`config.mk`:
```
export PLATFORM = ihp-sg13g2
export DESIGN_NAME = cpu_sequencer
export DESIGN_NICKNAME = d
export VERILOG_FILES = /design/src/rtl/cpu_pkg.sv /design/src/rtl/cpu_sequencer.sv
export SDC_FILE = /design/constraint.sdc
export NUM_CORES = 1
export LEC_CHECK = 0
export ABC_AREA = 1
export BUFFER_PORTS_ARGS = -buffer_cell sg13g2_buf_4
export CELL_PAD_IN_SITES_DETAIL_PLACEMENT = 2
export CELL_PAD_IN_SITES_GLOBAL_PLACEMENT = 2
export CORE_UTILIZATION = 33
export DETAILED_ROUTE_END_ITERATION = 16
export HOLD_SLACK_MARGIN = 0.05
export PLACE_DENSITY_LB_ADDON = 0.1
export SLEW_MARGIN = 20
export SYNTH_ARGS = -nofsm -noshare
export SYNTH_HDL_FRONTEND = slang
export SYNTH_SLANG_ARGS = --single-unit
```
`constraint.sdc`:
```
create_clock -name clk -period 2.5 [get_ports clk]
set_clock_uncertainty 0.2 [all_clocks]
set_input_delay 0.5 -clock clk [delete_from_list [all_inputs] [get_ports clk]]
set_output_delay 0.5 -clock clk [all_outputs]
set_load 0.1 [all_outputs]
```
`src/rtl/cpu_pkg.sv`:
```
// Shared definitions for the accumulator CPU: opcodes, ALU operations,
// sequencer state encodings and default datapath widths.
package cpu_pkg;

  localparam int CPU_PC_W        = 8;
  localparam int CPU_INSTR_W     = 12;
  localparam int CPU_MEM_TIMEOUT = 15;

  localparam logic [3:0] OP_ADD  = 4'h0;
  localparam logic [3:0] OP_ADDI = 4'h1;
  localparam logic [3:0] OP_SUB  = 4'h2;
  localparam logic [3:0] OP_SUBI = 4'h3;
  localparam logic [3:0] OP_OR   = 4'h4;
  localparam logic [3:0] OP_ORI  = 4'h5;
  localparam logic [3:0] OP_AND  = 4'h6;
  localparam logic [3:0] OP_LDA  = 4'h7;
  localparam logic [3:0] OP_STA  = 4'h8;
  localparam logic [3:0] OP_JMP  = 4'h9;
  localparam logic [3:0] OP_ANDI = 4'hA;
  localparam logic [3:0] OP_NOP  = 4'hF;

  localparam logic [2:0] ALU_ADD  = 3'b000;
  localparam logic [2:0] ALU_SUB  = 3'b001;
  localparam logic [2:0] ALU_OR   = 3'b010;
  localparam logic [2:0] ALU_AND  = 3'b011;
  localparam logic [2:0] ALU_PASS = 3'b100;

  typedef enum logic [2:0] {
    SEQ_IDLE    = 3'd0,
    SEQ_FETCH   = 3'd1,
    SEQ_LOAD_IR = 3'd2,
    SEQ_DECODE  = 3'd3,
    SEQ_MEM     = 3'd4,
    SEQ_EXEC    = 3'd5,
    SEQ_FAULT   = 3'd6
  } seq_state_e;

endpackage

```
`src/rtl/cpu_sequencer.sv`:
```
// Fetch/decode/execute sequencer: owns PC and IR, turns control-unit levels into
// single-cycle strobes and a held data-memory request guarded by a timeout.
module cpu_sequencer
  import cpu_pkg::*;
#(
  parameter int PC_W        = CPU_PC_W,
  parameter int INSTR_W     = CPU_INSTR_W,
  parameter int MEM_TIMEOUT = CPU_MEM_TIMEOUT
) (
  input  logic               clk,
  input  logic               rst,
  input  logic               run,
  output logic [PC_W-1:0]    prog_addr,
  input  logic [INSTR_W-1:0] prog_data,
  output logic [3:0]         opcode,
  output logic [PC_W-1:0]    operand,
  input  logic               alu_en,
  input  logic               mem_read,
  input  logic               mem_write,
  input  logic               acc_write,
  input  logic               pc_load,
  input  logic               use_immed,
  output logic               mem_req,
  output logic               mem_we,
  input  logic               mem_ack,
  output logic               acc_we,
  output logic               busy,
  output logic               fault,
  output logic [2:0]         state
);

  localparam int               CNT_W     = $clog2(MEM_TIMEOUT + 1);
  localparam logic [CNT_W-1:0] LAST_WAIT = CNT_W'(MEM_TIMEOUT - 1);

  seq_state_e          state_q, state_d;
  logic [PC_W-1:0]     pc_q, pc_d;
  logic [INSTR_W-1:0]  ir_q, ir_d;
  logic [CNT_W-1:0]    wait_cnt_q, wait_cnt_d;

  seq_state_e          end_state;
  logic                needs_exec;

  // run is only consulted when an instruction retires (and in IDLE).
  assign end_state  = run ? SEQ_FETCH : SEQ_IDLE;
  // Immediate-operand instructions consume their operand in EXEC as well.
  assign needs_exec = acc_write | alu_en | use_immed;

  always_comb begin
    // NOTE: every signal gets a default before the case so no path leaves it unassigned (no latches).
    state_d    = state_q;
    pc_d       = pc_q;
    ir_d       = ir_q;
    wait_cnt_d = wait_cnt_q;
    unique case (state_q)
      SEQ_IDLE:    if (run) state_d = SEQ_FETCH;
      SEQ_FETCH:   state_d = SEQ_LOAD_IR;
      SEQ_LOAD_IR: begin
        ir_d    = prog_data;
        state_d = SEQ_DECODE;
      end
      SEQ_DECODE: begin
        if (pc_load) begin
          pc_d    = operand;
          state_d = end_state;
        end else if (mem_read || mem_write) begin
          wait_cnt_d = '0;
          state_d    = SEQ_MEM;
        end else if (needs_exec) begin
          state_d = SEQ_EXEC;
        end else begin
          pc_d    = pc_q + PC_W'(1);
          state_d = end_state;
        end
      end
      SEQ_MEM: begin
        if (mem_ack) begin
          if (mem_write) begin
            pc_d    = pc_q + PC_W'(1);
            state_d = end_state;
          end else begin
            state_d = SEQ_EXEC;
          end
        end else if (wait_cnt_q == LAST_WAIT) begin
          state_d = SEQ_FAULT;
        end else begin
          wait_cnt_d = wait_cnt_q + CNT_W'(1);
        end
      end
      SEQ_EXEC: begin
        pc_d    = pc_q + PC_W'(1);
        state_d = end_state;
      end
      SEQ_FAULT:   state_d = SEQ_FAULT;
      default:     state_d = SEQ_IDLE;
    endcase
  end

  // NOTE: sequential state uses non-blocking assignments so all flops update together at the edge.
  always_ff @(posedge clk) begin
    if (rst) begin
      state_q    <= SEQ_IDLE;
      pc_q       <= '0;
      ir_q       <= '0;
      wait_cnt_q <= '0;
    end else begin
      state_q    <= state_d;
      pc_q       <= pc_d;
      ir_q       <= ir_d;
      wait_cnt_q <= wait_cnt_d;
    end
  end

  assign prog_addr = pc_q;
  assign opcode    = ir_q[INSTR_W-1 -: 4];
  assign operand   = ir_q[PC_W-1:0];
  assign mem_req   = (state_q == SEQ_MEM);
  assign mem_we    = (state_q == SEQ_MEM) && mem_write;
  assign acc_we    = (state_q == SEQ_EXEC) && acc_write;
  assign busy      = (state_q != SEQ_IDLE) && (state_q != SEQ_FAULT);
  assign fault     = (state_q == SEQ_FAULT);
  assign state     = state_q;

endmodule

```
`ihp-sg13g2_excerpts/config.mk`:
```
# Excerpt of ihp-sg13g2/config.mk
# The design's config.mk overrides what is set with ?=.
export DONT_USE_CELLS += \
sg13g2_lgcp_1 \
sg13g2_sighold \
sg13g2_slgcp_1 \
sg13g2_dfrbp_2
export CORE_MARGIN ?= 17.5
export PLACE_DENSITY ?= 0.65
export MIN_ROUTING_LAYER    ?= Metal2
export MAX_ROUTING_LAYER    ?= Metal5
```
`ihp-sg13g2_excerpts/tech.lef`:
```
# Excerpt of ihp-sg13g2/lef/sg13g2_tech.lef
LAYER Metal1
  TYPE ROUTING ;
  DIRECTION HORIZONTAL ;
  PITCH 0.42 ;
  WIDTH 0.16 ;
END Metal1
LAYER Metal2
  TYPE ROUTING ;
  DIRECTION VERTICAL ;
  PITCH 0.48 ;
  WIDTH 0.20 ;
END Metal2
LAYER Metal3
  TYPE ROUTING ;
  DIRECTION HORIZONTAL ;
  PITCH 0.42 ;
  WIDTH 0.20 ;
END Metal3
LAYER Metal4
  TYPE ROUTING ;
  DIRECTION VERTICAL ;
  PITCH 0.48 ;
  WIDTH 0.20 ;
END Metal4
LAYER Metal5
  TYPE ROUTING ;
  DIRECTION HORIZONTAL ;
  PITCH 0.42 ;
  WIDTH 0.20 ;
END Metal5
# Excerpt of ihp-sg13g2/lef/sg13g2_stdcell.lef
SITE CoreSite
  CLASS CORE ;
  SIZE 0.48 BY 3.78 ;
END CoreSite
```
`ihp-sg13g2_excerpts/setRC.tcl`:
```
# Excerpt of ihp-sg13g2/setRC.tcl
# Resistance in kohm and capacitance in pF, per um of wire. Final timing uses extracted values instead.
set_layer_rc -layer Metal2 -resistance 2.53519E-03 -capacitance 1.69121E-04
set_layer_rc -layer Metal3 -resistance 1.54329E-03 -capacitance 1.82832E-04
set_layer_rc -layer Metal4 -resistance 6.31424E-04 -capacitance 1.66454E-04
set_layer_rc -layer Metal5 -resistance 6.84051E-04 -capacitance 8.57431E-05
set_wire_rc -signal -resistance 2.07259E-03 -capacitance 1.73072E-04
set_wire_rc -clock -resistance 2.48603E-03 -capacitance 1.44812E-04
```
`ihp-sg13g2_excerpts/cells.lib`:
```
/* Parts of the Liberty data used for synthesis and timing (excerpt, values as in the source).
   Cells: for some kinds of gate, the type with the most total area after synthesis of the first
   run. Some cells of the worst setup path after layout of the first run are included. Delay tables
   are given for some arcs of that path. The other tables are samples, cut to their first index
   points. Everything else is left out. */
/* ihp-sg13g2/lib/sg13g2_stdcell_typ_1p20V_25C.lib */
library (sg13g2_stdcell_typ_1p20V_25C) {
  delay_model : table_lookup;
  capacitive_load_unit (1,pf);
  leakage_power_unit : "1pW";
  time_unit : "1ns";
  voltage_unit : "1V";
  nom_temperature : 25;
  nom_voltage : 1.2;
  operating_conditions (sg13g2_stdcell_typ_1p20V_25C) {
    process : 1;
    temperature : 25;
    voltage : 1.2;
  }
  power_lut_template (POWER_7x7ds1) {
    variable_1 : input_transition_time;
    variable_2 : total_output_net_capacitance;
  }
  lu_table_template (TIMING_DELAY_7x7ds1) {
    variable_1 : input_net_transition;
    variable_2 : total_output_net_capacitance;
  }
  power_lut_template (passive_POWER_7x1ds1) {
    variable_1 : input_transition_time;
  }
  cell (sg13g2_a21oi_1) {
    area : 9.072;
    cell_leakage_power : 114.477;
    pin (Y) {
      direction : "output";
      function : "!((A1*A2)+B1)";
      internal_power () {
        related_pin : "B1";
        rise_power (POWER_7x7ds1) {
          index_1 ("0.0186, 0.0966");
          index_2 ("0.001, 0.0234");
          values ( \
            "0.00220478, 0.00264468", \
            "0.00214634, 0.00240001" \
          );
        }
      }
    }
    pin (A1) {
      direction : "input";
      capacitance : 0.00301392;
      rise_capacitance : 0.00298592;
      fall_capacitance : 0.00304192;
    }
    pin (A2) {
      direction : "input";
      capacitance : 0.00304949;
      rise_capacitance : 0.00309582;
      fall_capacitance : 0.00300316;
    }
    pin (B1) {
      direction : "input";
      capacitance : 0.00287829;
      rise_capacitance : 0.0029488;
      fall_capacitance : 0.00280779;
    }
  }
  cell (sg13g2_buf_1) {
    area : 7.2576;
    pin (X) {
      direction : "output";
      function : "A";
      timing () {
        related_pin : "A";
        timing_sense : positive_unate;
        timing_type : combinational;
        cell_rise (TIMING_DELAY_7x7ds1) {
          index_1 ("0.0186, 0.0966, 0.174, 0.3294, 0.6408, 1.263, 2.5074");
          index_2 ("0.001, 0.0234, 0.039, 0.0648, 0.108, 0.18, 0.3");
          values ( \
            "0.0497009, 0.115315, 0.158891, 0.230819, 0.350969, 0.551218, 0.884669", \
            "0.0829743, 0.149228, 0.192875, 0.26469, 0.385024, 0.585176, 0.91895", \
            "0.103788, 0.170779, 0.214343, 0.286279, 0.406452, 0.606907, 0.940268", \
            "0.132908, 0.202704, 0.246186, 0.317797, 0.437829, 0.63809, 0.971759", \
            "0.172056, 0.249008, 0.292117, 0.363637, 0.483223, 0.683356, 1.01661", \
            "0.224761, 0.315172, 0.358203, 0.429152, 0.5489, 0.747993, 1.08054", \
            "0.295565, 0.406667, 0.45348, 0.525325, 0.64542, 0.845755, 1.1786" \
          );
        }
      }
    }
    pin (A) {
      direction : "input";
      capacitance : 0.00226339;
      rise_capacitance : 0.00229273;
      fall_capacitance : 0.00223405;
    }
  }
  cell (sg13g2_dfrbpq_1) {
    area : 48.9888;
    cell_leakage_power : 510.516;
    pin (Q) {
      direction : "output";
      function : "IQ";
      timing () {
        related_pin : "CLK";
        timing_sense : non_unate;
        timing_type : rising_edge;
        cell_fall (TIMING_DELAY_7x7ds1) {
          index_1 ("0.0186, 0.0966, 0.174, 0.3294, 0.6408, 1.263, 2.5074");
          index_2 ("0.001, 0.0234, 0.039, 0.0648, 0.108, 0.18, 0.3");
          values ( \
            "0.154285, 0.209118, 0.243731, 0.300859, 0.396453, 0.555453, 0.820278", \
            "0.191894, 0.246853, 0.281603, 0.338701, 0.434144, 0.593605, 0.857955", \
            "0.217177, 0.272107, 0.306819, 0.363899, 0.459339, 0.618299, 0.883161", \
            "0.253708, 0.308658, 0.343414, 0.400468, 0.495945, 0.654813, 0.919667", \
            "0.304544, 0.359502, 0.394272, 0.451322, 0.546755, 0.705678, 0.97054", \
            "0.373717, 0.428682, 0.463415, 0.520528, 0.615938, 0.774976, 1.03977", \
            "0.460282, 0.51517, 0.549932, 0.607023, 0.702482, 0.861511, 1.12629" \
          );
        }
      }
    }
    pin (CLK) {
      direction : "input";
      capacitance : 0.00276968;
      rise_capacitance : 0.00296935;
      fall_capacitance : 0.00253673;
      internal_power () {
        rise_power (passive_POWER_7x1ds1) {
          index_1 ("0.0186, 0.0966");
          values ( \
            "0.0110468, 0.0106605" \
          );
        }
      }
    }
    pin (D) {
      direction : "input";
      capacitance : 0.00141962;
      rise_capacitance : 0.00140953;
      fall_capacitance : 0.00142972;
    }
    pin (RESET_B) {
      direction : "input";
      capacitance : 0.00508666;
      rise_capacitance : 0.00509659;
      fall_capacitance : 0.00507838;
    }
    ff (IQ,IQN) {
      clear : "RESET_B'";
      clocked_on : "CLK";
      next_state : "D";
    }
  }
  cell (sg13g2_inv_1) {
    area : 5.4432;
    cell_leakage_power : 63.0032;
    pin (Y) {
      direction : "output";
      function : "!(A)";
    }
    pin (A) {
      direction : "input";
      capacitance : 0.00286745;
      rise_capacitance : 0.0029192;
      fall_capacitance : 0.00281571;
    }
  }
  cell (sg13g2_nand2_1) {
    area : 7.2576;
    cell_leakage_power : 81.2456;
    pin (Y) {
      direction : "output";
      function : "!(A*B)";
    }
    pin (A) {
      direction : "input";
      capacitance : 0.00288593;
      rise_capacitance : 0.00292764;
      fall_capacitance : 0.00284422;
    }
    pin (B) {
      direction : "input";
      capacitance : 0.00297812;
      rise_capacitance : 0.00309603;
      fall_capacitance : 0.0028602;
    }
  }
  cell (sg13g2_nor2_2) {
    area : 10.8864;
    pin (Y) {
      direction : "output";
      function : "!(A+B)";
      timing () {
        related_pin : "B";
        timing_sense : negative_unate;
        timing_type : combinational;
        cell_rise (TIMING_DELAY_7x7ds1) {
          index_1 ("0.0186, 0.0966, 0.174, 0.3294, 0.6408, 1.263, 2.5074");
          index_2 ("0.001, 0.0234, 0.039, 0.0648, 0.108, 0.18, 0.3");
          values ( \
            "0.0310609, 0.0993172, 0.144975, 0.219761, 0.344584, 0.552478, 0.899323", \
            "0.0515849, 0.133242, 0.179925, 0.255235, 0.380412, 0.588677, 0.935714", \
            "0.062146, 0.161613, 0.212425, 0.289809, 0.415365, 0.623506, 0.970105", \
            "0.0767924, 0.204997, 0.266687, 0.354271, 0.486423, 0.696637, 1.04305", \
            "0.0960221, 0.26652, 0.346924, 0.456857, 0.612191, 0.839146, 1.19266", \
            "0.121341, 0.34647, 0.454533, 0.599503, 0.797765, 1.07213, 1.46405", \
            "0.153764, 0.45101, 0.594452, 0.790402, 1.05603, 1.41106, 1.90204" \
          );
        }
      }
    }
    pin (A) {
      direction : "input";
      capacitance : 0.00580332;
      rise_capacitance : 0.0057576;
      fall_capacitance : 0.00584904;
    }
    pin (B) {
      direction : "input";
      capacitance : 0.00560432;
      rise_capacitance : 0.00575112;
      fall_capacitance : 0.00545751;
    }
  }
  cell (sg13g2_o21ai_1) {
    area : 9.072;
    cell_leakage_power : 126.64;
    pin (Y) {
      direction : "output";
      function : "!((A1+A2)*B1)";
    }
    pin (A1) {
      direction : "input";
      capacitance : 0.00337155;
      rise_capacitance : 0.00346418;
      fall_capacitance : 0.00327892;
    }
    pin (A2) {
      direction : "input";
      capacitance : 0.0033406;
      rise_capacitance : 0.00352754;
      fall_capacitance : 0.00315366;
    }
    pin (B1) {
      direction : "input";
      capacitance : 0.00320963;
      rise_capacitance : 0.00329962;
      fall_capacitance : 0.00311964;
    }
  }
}
```
# After elaboration in Yosys (flattened, before gate mapping)
# Cells that the tools add are included.
# W data, S select, Z words.
dict set report totals {
  inputBits 22
  output_inout_bits 28
  ff_bits 27
  wordCells 57
}
dict set report op_classes {
  n_reduce_logical 11
  eq_ne 18
  bitwise 2
  n_mux 20
  addsub 2
}
# operator n
set op_table {}
lappend op_table {{$mux W8} 5}
lappend op_table {{$pmux W8 S3} 1}
lappend op_table {{$mux W3} 7}
lappend op_table {{$pmux W3 S7} 1}
lappend op_table {{$mux W4} 4}
lappend op_table {{$ne A2 B2 Y1 const B} 6}
lappend op_table {{$reduce_and A5 Y1} 2}
lappend op_table {{$eq A3 B3 Y1 const B} 3}
lappend op_table {{$ne A3 B3 Y1 const B} 3}
lappend op_table {{$add A8 B1 Y8 const B} 1}
lappend op_table {{$pmux W4 S2} 1}
lappend op_table {{$eq A3 B2 Y1 const B} 2}
lappend op_table {{$reduce_bool A3 Y1} 2}
lappend op_table {{$add A4 B1 Y4 const B} 1}
lappend op_table {{$eq A4 B4 Y1 const B} 1}
lappend op_table {{$eq A3 B1 Y1 const B} 1}
lappend op_table {{$logic_and A1 B1 Y1} 3}
lappend op_table {{$logic_not A3 Y1} 1}
lappend op_table {{$ne A3 B1 Y1 const B} 1}
lappend op_table {{$ne A2 B1 Y1 const B} 1}
lappend op_table {{$or A1 B1 Y1} 2}
lappend op_table {{$reduce_and A2 Y1} 1}
lappend op_table {{$reduce_bool A2 Y1} 1}
lappend op_table {{$logic_or A1 B1 Y1} 1}
lappend op_table {{$mux W1} 1}

# Depth between registers and ports, before layout
# Gate-level depths: netlist of the first run.
dict set report depth {
  depth_word 6
  mapped_depth 10
  ltp_nobuf 10
}

# Worst setup path after synthesis of the first run
# Ideal clock, no wire load.
dict set report synth_timing {
  kind {reg-to-output}
  start {reg state_q[2] (netlist: state[2])}
  end {out mem_we}
  t_arrival_ps 1800
  path_stages_with_launch 5
  n_path_buf 0
  path_slack_ps 0
  required_time_ps 1800
  path_cell_list {dfrbpq_1 -> nand2_2 -> nor2_2 -> inv_1 -> nor2_1}
}
dict set report synth_via {
  elab_chain_len 2
}
# element line
set synth_rtl {}
lappend synth_rtl {{from (decl)} cpu_sequencer.sv:35} ;# seq_state_e state_q, state_d;
lappend synth_rtl {{from (signal assigned)} cpu_sequencer.sv:106} ;# state_q <= state_d;
lappend synth_rtl {{$eq A3 B3 Y1} n/a}
lappend synth_rtl {{net mem_req} cpu_sequencer.sv:23} ;# output logic mem_req,
lappend synth_rtl {{$logic_and A1 B1 Y1} cpu_sequencer.sv:117} ;# assign mem_we = (state_q == SEQ_MEM) && mem_write;
lappend synth_rtl {{to (decl)} cpu_sequencer.sv:24} ;# output logic mem_we,
# The timed path passes the listed nets, and every way through them passes these cells.

# Worst setup path in the final report of the first run
dict set report layout_timing {
  start {reg state_q[1] (netlist: state[1])}
  end {out mem_we}
}
dict set report layout_via {
  elab_chain_len 2
}
# element line
set layout_rtl {}
lappend layout_rtl {{$eq A3 B3 Y1} cpu_sequencer.sv:117}
lappend layout_rtl {{$logic_and A1 B1 Y1} cpu_sequencer.sv:117}
# No other way between the ends.

# Cells and area after synthesis of the first run, for the excerpt's cell types
# lib_cell n area_um2
set synth_cell_usage {}
lappend synth_cell_usage {dfrbpq_1 27 1322.7}
lappend synth_cell_usage {a21oi_1 36 326.6}
lappend synth_cell_usage {nand2_1 29 210.5}
lappend synth_cell_usage {inv_1 35 190.5}
lappend synth_cell_usage {o21ai_1 20 181.4}
lappend synth_cell_usage {buf_1 4 29.0}
lappend synth_cell_usage {nor2_2 1 10.9}
lappend synth_cell_usage {{types not in the excerpt (17)} 47 433.6}
lappend synth_cell_usage {total 199 2705.2}

# Slew, load and delay along the final worst setup path of the first run
# Loads are pin plus wire capacitance. Wire resistance can move a delay away from a plain table lookup.
dict set report layout_launch {
  kind {reg-to-output}
  launch_clock_arrival_ns 0.1984
}
# lib_cell pins edge_in_out input_wire_delay_ns in_slew_ns fanout output_load_pF cell_delay_ns
set layout_arcs {}
lappend layout_arcs {dfrbpq_1 CLK->Q rise->fall 0.0000 0.0501 5 0.0314 0.2418}
lappend layout_arcs {inv_4 A->Y fall->rise 0.0004 0.1016 4 0.0261 0.0577}
lappend layout_arcs {nand2_2 A->Y rise->fall 0.0005 0.0463 3 0.0133 0.0642}
lappend layout_arcs {nor2_2 B->Y fall->rise 0.0001 0.0567 2 0.0092 0.0686}
lappend layout_arcs {buf_1 A->X rise->rise 0.0001 0.0620 8 0.0409 0.1826}
lappend layout_arcs {inv_1 A->Y rise->fall 0.0007 0.1716 2 0.0116 0.0975}
lappend layout_arcs {nor2_2 B->Y fall->rise 0.0001 0.0707 1 0.0045 0.0568}
lappend layout_arcs {buf_4 A->X rise->rise 0.0000 0.0454 1 0.1021 0.1664}
dict set report layout_capture {
  t_arrival_ns 1.1370
  required_time_ns 1.8000
  path_slack_ns 0.6630
}

==> summary.txt, run 1 <==
Clock tree
  • CTS buffer count: 5
  • Clock network latency to the later pin of the worst-skew pair: 200 ps
  • Maximum level of the CTS H-tree: 2
  • Clock transition at path regs: 50 ps
  • CTS tree: built
  • Maximum buffer depth of the clock tree: 2
  • Root buffer cell: buf_4
  • Post-CTS setup repair buffer count: 0
  • Post-cts gate resize count: 0
  • Total clock sinks: 27
  • Number of buffers added to fix hold violations after cts: 0

Synth
  • Flip-flop and latch count after synthesis: 27
  • Area share of the largest cell type after synthesis: 0.489
  • Cell type contributing the most total cell area after synthesis: dfrbpq_1
  • Distinct cells, synth: 24
  • Cell Area, Synth: 2710 um2
  • Total of warnings raised by yosys: 1
  • Main area contributors after synthesis: dfrbpq_1 (49%), a21oi_1 (12%), nand2_1 (7.8%), inv_1 (7.0%), o21ai_1 (6.7%)
  • Sequential cell area fraction in the yosys report: 0.489
  • Gate count of the mapped netlist: 199
  • Average instance area after synthesis: 13.6 um2

Placement
  • Routability congestion estimate: 0.519
  • Input/output buffers: 49
  • DP Wirelength: 5.25 mm

Global route
  • Largest net degree at the start of global routing: 9
  • First-pass GRT wire length: 10.3 mm
  • Total overflow reported by the global router: 0
  • Number of antenna violations at the first check in global routing: 0
  • Via count of the first global-routing pass: 1675
  • GRT Total Usage: 0.0581

Hold path
  • Class of the tightest hold or removal check: flop to flop
  • Startpoint of the lowest-slack hold path: ir_q[9]
  • Min-Delay Path Depth: 2
  • Hold endpoint: ir_q[9]

Die
  • # rows: 23
  • Die W: 126 um
  • Core region area: 7850 um2
  • Die Y-Extent: 126 um
  • Tapcells: 0
  • Initial Util: 0.345
  • Die area: 15800 um2
  • I/O pins: 50

Critical path
  • Buffers plus inverters on the worst setup path: 4
  • Critical Setup Path Class: flop to primary output
  • Worst endpoint required time: 1800 ps
  • Kind of start point of the critical path: flop
  • Critical-path cell list: inv_4 > nand2_2 > nor2_2 > buf_1 > inv_1 > nor2_2 > buf_4
  • End of the worst register-to-register path: prog_addr[5]
  • Worst Reg-to-Reg Cells: 11
  • Top Family by Delay on Critical Path: buffers and inverters
  • Largest stage delay, worst path: 240 ps
  • Nature of the critical path endpoint: primary output
  • Worst endpoint data arrival time: 1140 ps
  • Source of the worst register-to-register timing path: state[1]
  • Largest driver fanout on the critical path: 8
  • Slowest-stage cell, CP: dfrbpq_1
  • Reg-to-reg setup timing slack: 810 ps
  • Most repeated library cell on the critical path: nor2_2

STA
  • Slew at the pin closest to its max-slew limit: 344 ps
  • Max-fanout violation count: 0
  • Aggregate negative setup slack: 0 ps
  • Share of the clock period used by the worst path after layout: 0.735
  • Setup violators final: 0
  • Min Tclk post-route: 1840 ps
  • Unrepaired setup endpoints after global routing: false
  • Final number of hold-violating endpoints: 0
  • Headroom to the max-slew limit: 0.863
  • Fin. max-slew vios: 0
  • Achievable frequency: 0.544 GHz

Cells and area
  • Number of fill cells in the layout: 536
  • Fraction of layout instances using a drive strength above 1: 0.211
  • Area growth from synthesis to layout: 37.3%
  • Net count reported at finish: 307
  • Number of diodes added for antenna fixing: 0

Status
  • Run status: finished clean

Drt
  • Average wire per standard cell: 21.9 um
  • Detailed-routed wire length on Metal3: 3.07 mm
  • TritonRoute pass-1 iters: 4
  • # DRC: 0
  • Residual antenna-violating net count after detailed routing: 0
  • Via total after detailed routing: 1458
  • Post-DR vias/cell: 5.13
  • Metal2 Routed Length: 3.14 mm
  • DR iter-0 viols: 49
  • Length of routed Metal4 wiring: 3 um
  • Final routed wirelength across all metal layers: 6.21 mm

Pwr
  • Total power divided by cell area: 281 nW/um2
  • Post-route total power: 1.04 mW
  • Static leakage: 270 nW
  • Peak VDD IR: 2.31 mV

Job
  • Max-Cap Viols: 0
==> area by class of cell <==
class	count	area [um2]	share of cell area
Sequential cell	27	1320	0.356
Clock inverter	1	5.44	0.00147
Inverter	36	201	0.0542
Timing Repair Buffer	58	777	0.209
Tie cell	27	196	0.0528
Multi-Input combinational cell	130	1140	0.307
Clock buffer	5	72.6	0.0195
==> logic make-up after synthesis <==
family / synth area share
other: 0.00268
and+or+nand+nor: 0.213
buffers and inverters: 0.0885
DFF: 0.489
xor gates and xnor gates: 0.0107
AOI/OAI and AO/OA: 0.197
==> how the worst max path moves through the flow <==
stage | from | to | slack, ps | depth (start not counted)
after floorplan | state[0] | busy | 80 | 4
after global placement | mem_write | prog_addr[5] | 760 | 10
after detailed placement | mem_write | prog_addr[5] | 680 | 10
after CTS | state[1] | mem_we | 650 | 7
after global routing | state[1] | mem_we | 550 | 7
final | state[1] | mem_we | 660 | 7
==> tightest hold or removal path, cell delays in order (launching register included) <==
cell,delay [ps]
dfrbpq_1,190
inv_1,30
a21oi_1,50
==> layout by cell type (no fill, tap or decap), types with 2 or more instances in the layout <==
cell | netlist | routed
buf_4 | 0 | 54
o21ai_1 | 20 | 20
nand2_2 | 2 | 2
inv_1 | 35 | 36
nor2_2 | 1 | 2
nand2_1 | 29 | 29
a21oi_1 | 36 | 36
nor2b_1 | 2 | 2
nor2_1 | 17 | 16
dfrbpq_1 | 27 | 27
nor3_1 | 8 | 8
buf_1 | 4 | 9
nand3_1 | 6 | 6
tiehi | 1 | 27
==> flip-flops by register name (all words and copies together) (netlist names) <==
signal	count
ir_q	12
prog_addr	8
state	3
wait_cnt_q	4
==> Yosys cell counts <==
master    number
a21o_1         1
xor2_1         1
inv_4          1
xnor2_1        1
nor4_1         1
and3_1         1
tiehi          1
o21ai_1       20
nand2_2        2
dfrbpq_1      27
a21oi_1       36
nor3_1         8
a22oi_1        1
nand3_1        6
inv_1         35
buf_1          4
buf_2          1
nor2b_1        2
nor2_1        17
nor3_2         1
nand3b_1       1
nand4_1        1
nor2_2         1
nand2_1       29
==> power breakdown <==
group          total (mW)  switching, mW  internal [mW]
sequential          0.636         0.0171          0.619
clock               0.169         0.0937         0.0753
combinational       0.238          0.169         0.0692
total                1.04          0.280          0.764
==> stage by stage <==
step	std cells	util	worst slack, ps	instance area (um2)	hold slack (ps)
2_1_floorplan	225	-	77.3	2900	69.5
6_report	284	0.473	663	3710	96.2
3_5_place_dp	278	0.463	676	3640	89.4
5_1_grt	284	0.473	555	3710	122
3_3_place_gp	278	0.463	755	3640	78.7
4_1_cts	284	0.473	648	3710	104
==> routing by layer <==
| layer | GRT usage | vias up | part of all wire |
|---|---|---|---|
| Metal5 | 0 | - | 0 |
| Metal4 | 0 | 0 | 0.00048 |
| Metal3 | 0.102 | 2 | 0.49 |
| Metal2 | 0.134 | 647 | 0.50 |
| Metal1 | - | 809 | - |
Note: power is estimated with default switching activity, not from simulation.
==> run 2: changes to the inputs <==
--- a/config.mk
+++ b/config.mk
@@ -9,7 +9,7 @@
 export BUFFER_PORTS_ARGS = -buffer_cell sg13g2_buf_4
 export CELL_PAD_IN_SITES_DETAIL_PLACEMENT = 2
 export CELL_PAD_IN_SITES_GLOBAL_PLACEMENT = 2
-export CORE_UTILIZATION = 33
+export CORE_UTILIZATION = 31
 export DETAILED_ROUTE_END_ITERATION = 16
 export HOLD_SLACK_MARGIN = 0.05
 export PLACE_DENSITY_LB_ADDON = 0.1
==> constraint.sdc (replaced) <==
create_clock -name clk -period 1.7 [get_ports clk]
set_clock_uncertainty 0.2 [all_clocks]
set_input_delay 0.34 -clock clk [delete_from_list [all_inputs] [get_ports clk]]
set_output_delay 0.34 -clock clk [all_outputs]
set_load 0.1 [all_outputs]
==> summary.txt, run 2 (synthesis gave the netlist of run 1 again) <==
Placement
  • DP Wirelength: 5.50 mm (+4.8%)
  • Input/output buffers: 49 (unchanged)
  • Routability congestion estimate: 0.499 (-3.8%)

Die
  • I/O pins: 50 (unchanged)
  • Die Y-Extent: 128 um (+2.3%)
  • Core region area: 8450 um2 (+7.7%)
  • Die area: 16500 um2 (+4.6%)
  • Initial Util: 0.320 (-0.0246)
  • Die W: 128 um (+2.3%)
  • # rows: 24 (+4.3%)
  • Tapcells: 0 (unchanged)

Drt
  • Final routed wirelength across all metal layers: 6.55 mm (+5.5%)
  • Average wire per standard cell: 22.3 um (+1.9%)
  • Via total after detailed routing: 1455 (-0.21%)
  • # DRC: 0 (unchanged)
  • Residual antenna-violating net count after detailed routing: 0 (unchanged)
  • Post-DR vias/cell: 4.95 (-3.6%)
  • DR iter-0 viols: 58 (+18%)
  • TritonRoute pass-1 iters: 5 (+1)

Global route
  • Total overflow reported by the global router: 0 (unchanged)
  • Via count of the first global-routing pass: 1719 (+2.6%)
  • First-pass GRT wire length: 10.7 mm (+3.9%)
  • Number of antenna violations at the first check in global routing: 0 (unchanged)
  • Largest net degree at the start of global routing: 9 (unchanged)
  • GRT Total Usage: 0.0592 (+0.00118)

Clock tree
  • Maximum level of the CTS H-tree: 2 (unchanged)
  • CTS tree: built
  • Maximum buffer depth of the clock tree: 2 (unchanged)
  • Root buffer cell: buf_4
  • CTS buffer count: 5 (unchanged)
  • Clock transition at path regs: 50 ps (about the same)
  • Clock network latency to the later pin of the worst-skew pair: 200 ps (about the same)
  • Total clock sinks: 27 (unchanged)

Cells and area
  • Most used cells in the layout excluding fill and tap cells: buf_4 (54), inv_1 (34), a21oi_1 (34), nand2_1 (28), tiehi (27)
  • Most flop-heavy register: ir_q
  • Most common cell after layout, fill and taps aside: buf_4
  • Finished Core Util: 0.451 (-0.0224)
  • Number of fill cells in the layout: 586 (+9.3%)
  • Area growth from synthesis to layout: 40.8%
  • Fraction of layout instances using a drive strength above 1: 0.231 (+0.0200)
  • Number of flip-flops in the largest register: 12 (unchanged)
  • Number of diodes added for antenna fixing: 0 (unchanged)
  • Net count reported at finish: 315 (+2.6%)

Pwr
  • Post-route total power: 1.56 mW (+50%)
  • Static leakage: 300 nW (+11%)
  • Total power divided by cell area: 410 nW/um2 (+46%)
  • Peak VDD IR: 1.95 mV (-15%)

STA
  • Final number of hold-violating endpoints: 0 (unchanged)
  • Slew at the pin closest to its max-slew limit: 254 ps (-89.2 ps)
  • Share of the clock period used by the worst path after layout: 0.918
  • Fin. max-slew vios: 0 (unchanged)
  • Headroom to the max-slew limit: 0.899 (+0.0356)
  • Unrepaired setup endpoints after global routing: false
  • Max-fanout violation count: 0 (unchanged)
  • Min Tclk post-route: 1560 ps
  • Achievable frequency: 0.641 GHz
  • Setup violators final: 0 (unchanged)

Critical path
  • Worst endpoint required time: 1160 ps (-640 ps)
  • Nature of the critical path endpoint: primary output
  • Kind of start point of the critical path: flop
  • Largest driver fanout on the critical path: 5 (-3)
  • Worst endpoint data arrival time: 1020 ps (-120 ps)
  • Critical Setup Path Class: flop to primary output

Status
  • Run status: finished clean

Hold path
  • Class of the tightest hold or removal check: flop to flop

Job
  • Max-Cap Viols: 0 (unchanged)
run 2: layer usage:
metal   track usage  routed length, um  vias to the layer above  share of wire
Metal2        0.151               3760                      614           0.57
Metal5            0                  0                        -              0
Metal3       0.0916               2720                       10           0.42
Metal4      0.00115                 66                        0          0.010
Metal1            -                  -                      831              -
run 2: power breakdown:
group          switching, mW  total, mW  internal, mW
combinational          0.250      0.355         0.105
sequential            0.0254      0.937         0.912
clock                  0.145      0.269         0.124
run 2: critical path, stage by stage (launching register included):
cell,delay [ps]
dfrbpq_2,220
inv_4,50
nand2_2,70
nor2_2,110
buf_1,110
inv_2,40
nor2_2,50
buf_4,170
run 2: final timing paths:
path	endpoint	cells after the start	slack, ps	from
setup / recovery	mem_we	7	140	state[1]
hold / removal	ir_q[11]	2	100	ir_q[11]
setup reg to reg	wait_cnt_q[2]	6	240	state[0]
hold reg to reg	ir_q[11]	2	100	ir_q[11]
run 2: cell type report:
cell class	count	area, um2	area share
Clock buffer	7	87.1	0.0229
Clock inverter	1	5.44	0.00143
Inverter	36	205	0.0538
Multi-Input combinational cell	130	1150	0.303
Sequential cell	27	1330	0.349
Tie cell	27	196	0.0514
Timing Repair Buffer	66	835	0.219
run 2: timing repair:
item,in CTS,in global routing
setup buffers,0,4
gates resized for setup,0,0
hold buffers,0,0
endpoints found under the setup margin,0,1
run 2: per-stage QoR:
step	hold WS (ps)	instances	TNS, ps	area [um2]	setup slack (ps)
after global routing	120	294	0	3810	13.2
after CTS	107	290	0	3780	23.1
after detailed placement	90.0	282	0	3690	143
after floorplan	69.5	225	-334	2940	-161
after global placement	79.9	282	0	3690	217
final	105	294	0	3810	140
==> run 3: changes to the inputs <==
--- a/config.mk
+++ b/config.mk
@@ -12,7 +12,7 @@
 export CORE_UTILIZATION = 31
 export DETAILED_ROUTE_END_ITERATION = 16
 export HOLD_SLACK_MARGIN = 0.05
-export PLACE_DENSITY_LB_ADDON = 0.1
+export PLACE_DENSITY = 0.85
 export SLEW_MARGIN = 20
 export SYNTH_ARGS = -nofsm -noshare
 export SYNTH_HDL_FRONTEND = slang
==> summary.txt, run 3 (synthesis gave the netlist of run 1 again) <==
Status
  • Run status: finished clean

STA
  • Unrepaired setup endpoints after global routing: false
  • Setup violators final: 0 (unchanged)
  • Max-fanout violation count: 0 (unchanged)
  • Final number of hold-violating endpoints: 0 (unchanged)
  • Fin. max-slew vios: 0 (unchanged)
  • Aggregate negative setup slack: 0 ps (unchanged)
  • Headroom to the max-slew limit: 0.854 (-0.0450)
  • Min Tclk post-route: 1500 ps (-59.5 ps)
  • Slew at the pin closest to its max-slew limit: 367 ps (+113 ps)
  • Final Worst Setup Slack: 199 ps (+59.5 ps)
  • Share of the clock period used by the worst path after layout: 0.883 (-0.0350)
  • Achievable frequency: 0.666 GHz (+4.0%)

Placement
  • Input/output buffers: 49 (unchanged)
  • Routability congestion estimate: 0.494 (-1.0%)
  • Post-placement cell count: 280 (-0.71%)
  • DP Wirelength: 5.45 mm (-0.97%)
  • Pre-CTS setup slack: 164 ps (+20.9 ps)

Clock tree
  • Post-cts gate resize count: 0 (unchanged)
  • Clock network latency to the later pin of the worst-skew pair: 200 ps (about the same)
  • Post-CTS setup repair buffer count: 0 (unchanged)
  • Total clock sinks: 27 (unchanged)
  • Maximum level of the CTS H-tree: 2 (unchanged)
  • Number of buffers added to fix hold violations after cts: 0 (unchanged)
  • Clock transition at path regs: 50 ps (about the same)
  • CTS tree: built
  • CTS buffer count: 5 (unchanged)
  • Root buffer cell: buf_4
  • Maximum buffer depth of the clock tree: 2 (unchanged)

Drt
  • TritonRoute pass-1 iters: 4 (-1)
  • DR iter-0 viols: 22 (-62%)
  • Post-DR vias/cell: 4.99 (+0.82%)
  • Via total after detailed routing: 1437 (-1.2%)
  • Residual antenna-violating net count after detailed routing: 0 (unchanged)
  • Final routed wirelength across all metal layers: 6.47 mm (-1.2%)
  • # DRC: 0 (unchanged)
  • Average wire per standard cell: 22.5 um (+0.84%)

Job
  • Max-Cap Viols: 0 (unchanged)

Die
  • Initial Util: 0.320 (unchanged)
  • Die Y-Extent: 128 um (unchanged)
  • Core region area: 8450 um2 (unchanged)
  • Die W: 128 um (unchanged)
  • I/O pins: 50 (unchanged)
  • Tapcells: 0 (unchanged)
  • # rows: 24 (unchanged)
  • Die area: 16500 um2 (unchanged)

Critical path
  • Top Family by Delay on Critical Path: simple AND/OR/NAND/NOR gates
  • Nature of the critical path endpoint: primary output
  • Critical-path cell list: inv_4 > nand2_2 > nor2_2 > inv_2 > nor2_2 > buf_4
  • Worst endpoint required time: 1160 ps (about the same)
  • Largest stage delay, worst path: 220 ps (about the same)
  • Slowest-stage cell, CP: dfrbpq_2
  • Largest driver fanout on the critical path: 6 (+1)
  • Critical Setup Path Class: flop to primary output
  • Kind of start point of the critical path: flop
  • Most repeated library cell on the critical path: nor2_2
  • Reg-to-reg setup timing slack: 230 ps (about the same)
  • Buffers plus inverters on the worst setup path: 3 (-1)
  • Worst endpoint data arrival time: 960 ps (-60 ps)

Pwr
  • Peak VDD IR: 3.05 mV (+56%)
  • Total power divided by cell area: 415 nW/um2 (+1.2%)
  • Static leakage: 297 nW (-1.1%)

Cells and area
  • Most used cells in the layout excluding fill and tap cells: buf_4 (54), inv_1 (34), a21oi_1 (34), nand2_1 (28), tiehi (27)
  • Fraction of layout instances using a drive strength above 1: 0.240 (+0.00829)
  • Net count reported at finish: 309 (-1.9%)
  • Number of diodes added for antenna fixing: 0 (unchanged)
  • Most flop-heavy register: ir_q
  • Area growth from synthesis to layout: 39.3%
  • Most common cell after layout, fill and taps aside: buf_4
  • Number of flip-flops in the largest register: 12 (unchanged)
  • Final std cells w/o fill: 288 (-2.0%)

Hold path
  • Class of the tightest hold or removal check: flop to flop

Global route
  • GRT Total Usage: 0.0563 (-0.00289)
  • Largest net degree at the start of global routing: 9 (unchanged)
  • Number of antenna violations at the first check in global routing: 0 (unchanged)
  • Via count of the first global-routing pass: 1646 (-4.2%)
  • Total overflow reported by the global router: 0 (unchanged)
  • First-pass GRT wire length: 10.4 mm (-2.8%)
-- run 3: cell types whose count changed in the layout (fill, tap and decap cells not counted) --
cell and delta:
buf_1 -7, buf_2 +1
-- run 3: worst paths after layout --
path / from / end / cells past startpoint
worst min-delay path: ir_q[10] / ir_q[10] / 2
worst max-delay path: state[1] / mem_we / 6
worst min register to register: ir_q[10] / ir_q[10] / 2
worst max register to register: prog_addr[0] / prog_addr[7] / 6
-- run 3: power by group --
group,switching (mW),total (mW),internal (mW)
registers,0.0256,0.937,0.912
logic,0.251,0.356,0.105
clock network,0.145,0.270,0.124
total,0.422,1.56,1.14
-- run 3: area by class of cell --
type,instances,area [um2]
Clock buffer,7,87.1
Clock inverter,1,5.44
Fill cell,618,4680
Inverter,36,205
Multi-Input combinational cell,130,1150
Sequential cell,27,1330
Tie cell,27,196
Timing Repair Buffer,60,793
-- run 3: per-stage QoR --
stage / total power [mW] / utilization / hold WS, ps / area, um2
2_1_floorplan: 1.19 / - / 69.5 / 2940
3_3_place_gp: 1.30 / 0.435 / 81.9 / 3680
3_5_place_dp: 1.31 / 0.435 / 90.8 / 3680
4_1_cts: 1.58 / 0.446 / 105 / 3770
5_1_grt: 1.63 / 0.446 / 122 / 3770
6_report: 1.56 / 0.446 / 97.2 / 3770
-- run 3: metal layers --
layer   vias to the layer above  GRT usage  part of all wire  routed length (um)
Metal5                        -          0                 0                   0
Metal4                        0          0                 0                   0
Metal1                      816          -                 -                   -
Metal2                      621      0.148              0.60                3860
Metal3                        0     0.0848              0.40                2620
-- run 3: worst reg2reg max path, delay by kind of cell (launching register included) --
family	cells	stage delay [ps]
AO/OA/AOI/OAI	2	200
AND/OR/NAND/NOR	4	720
flip-flops	1	230
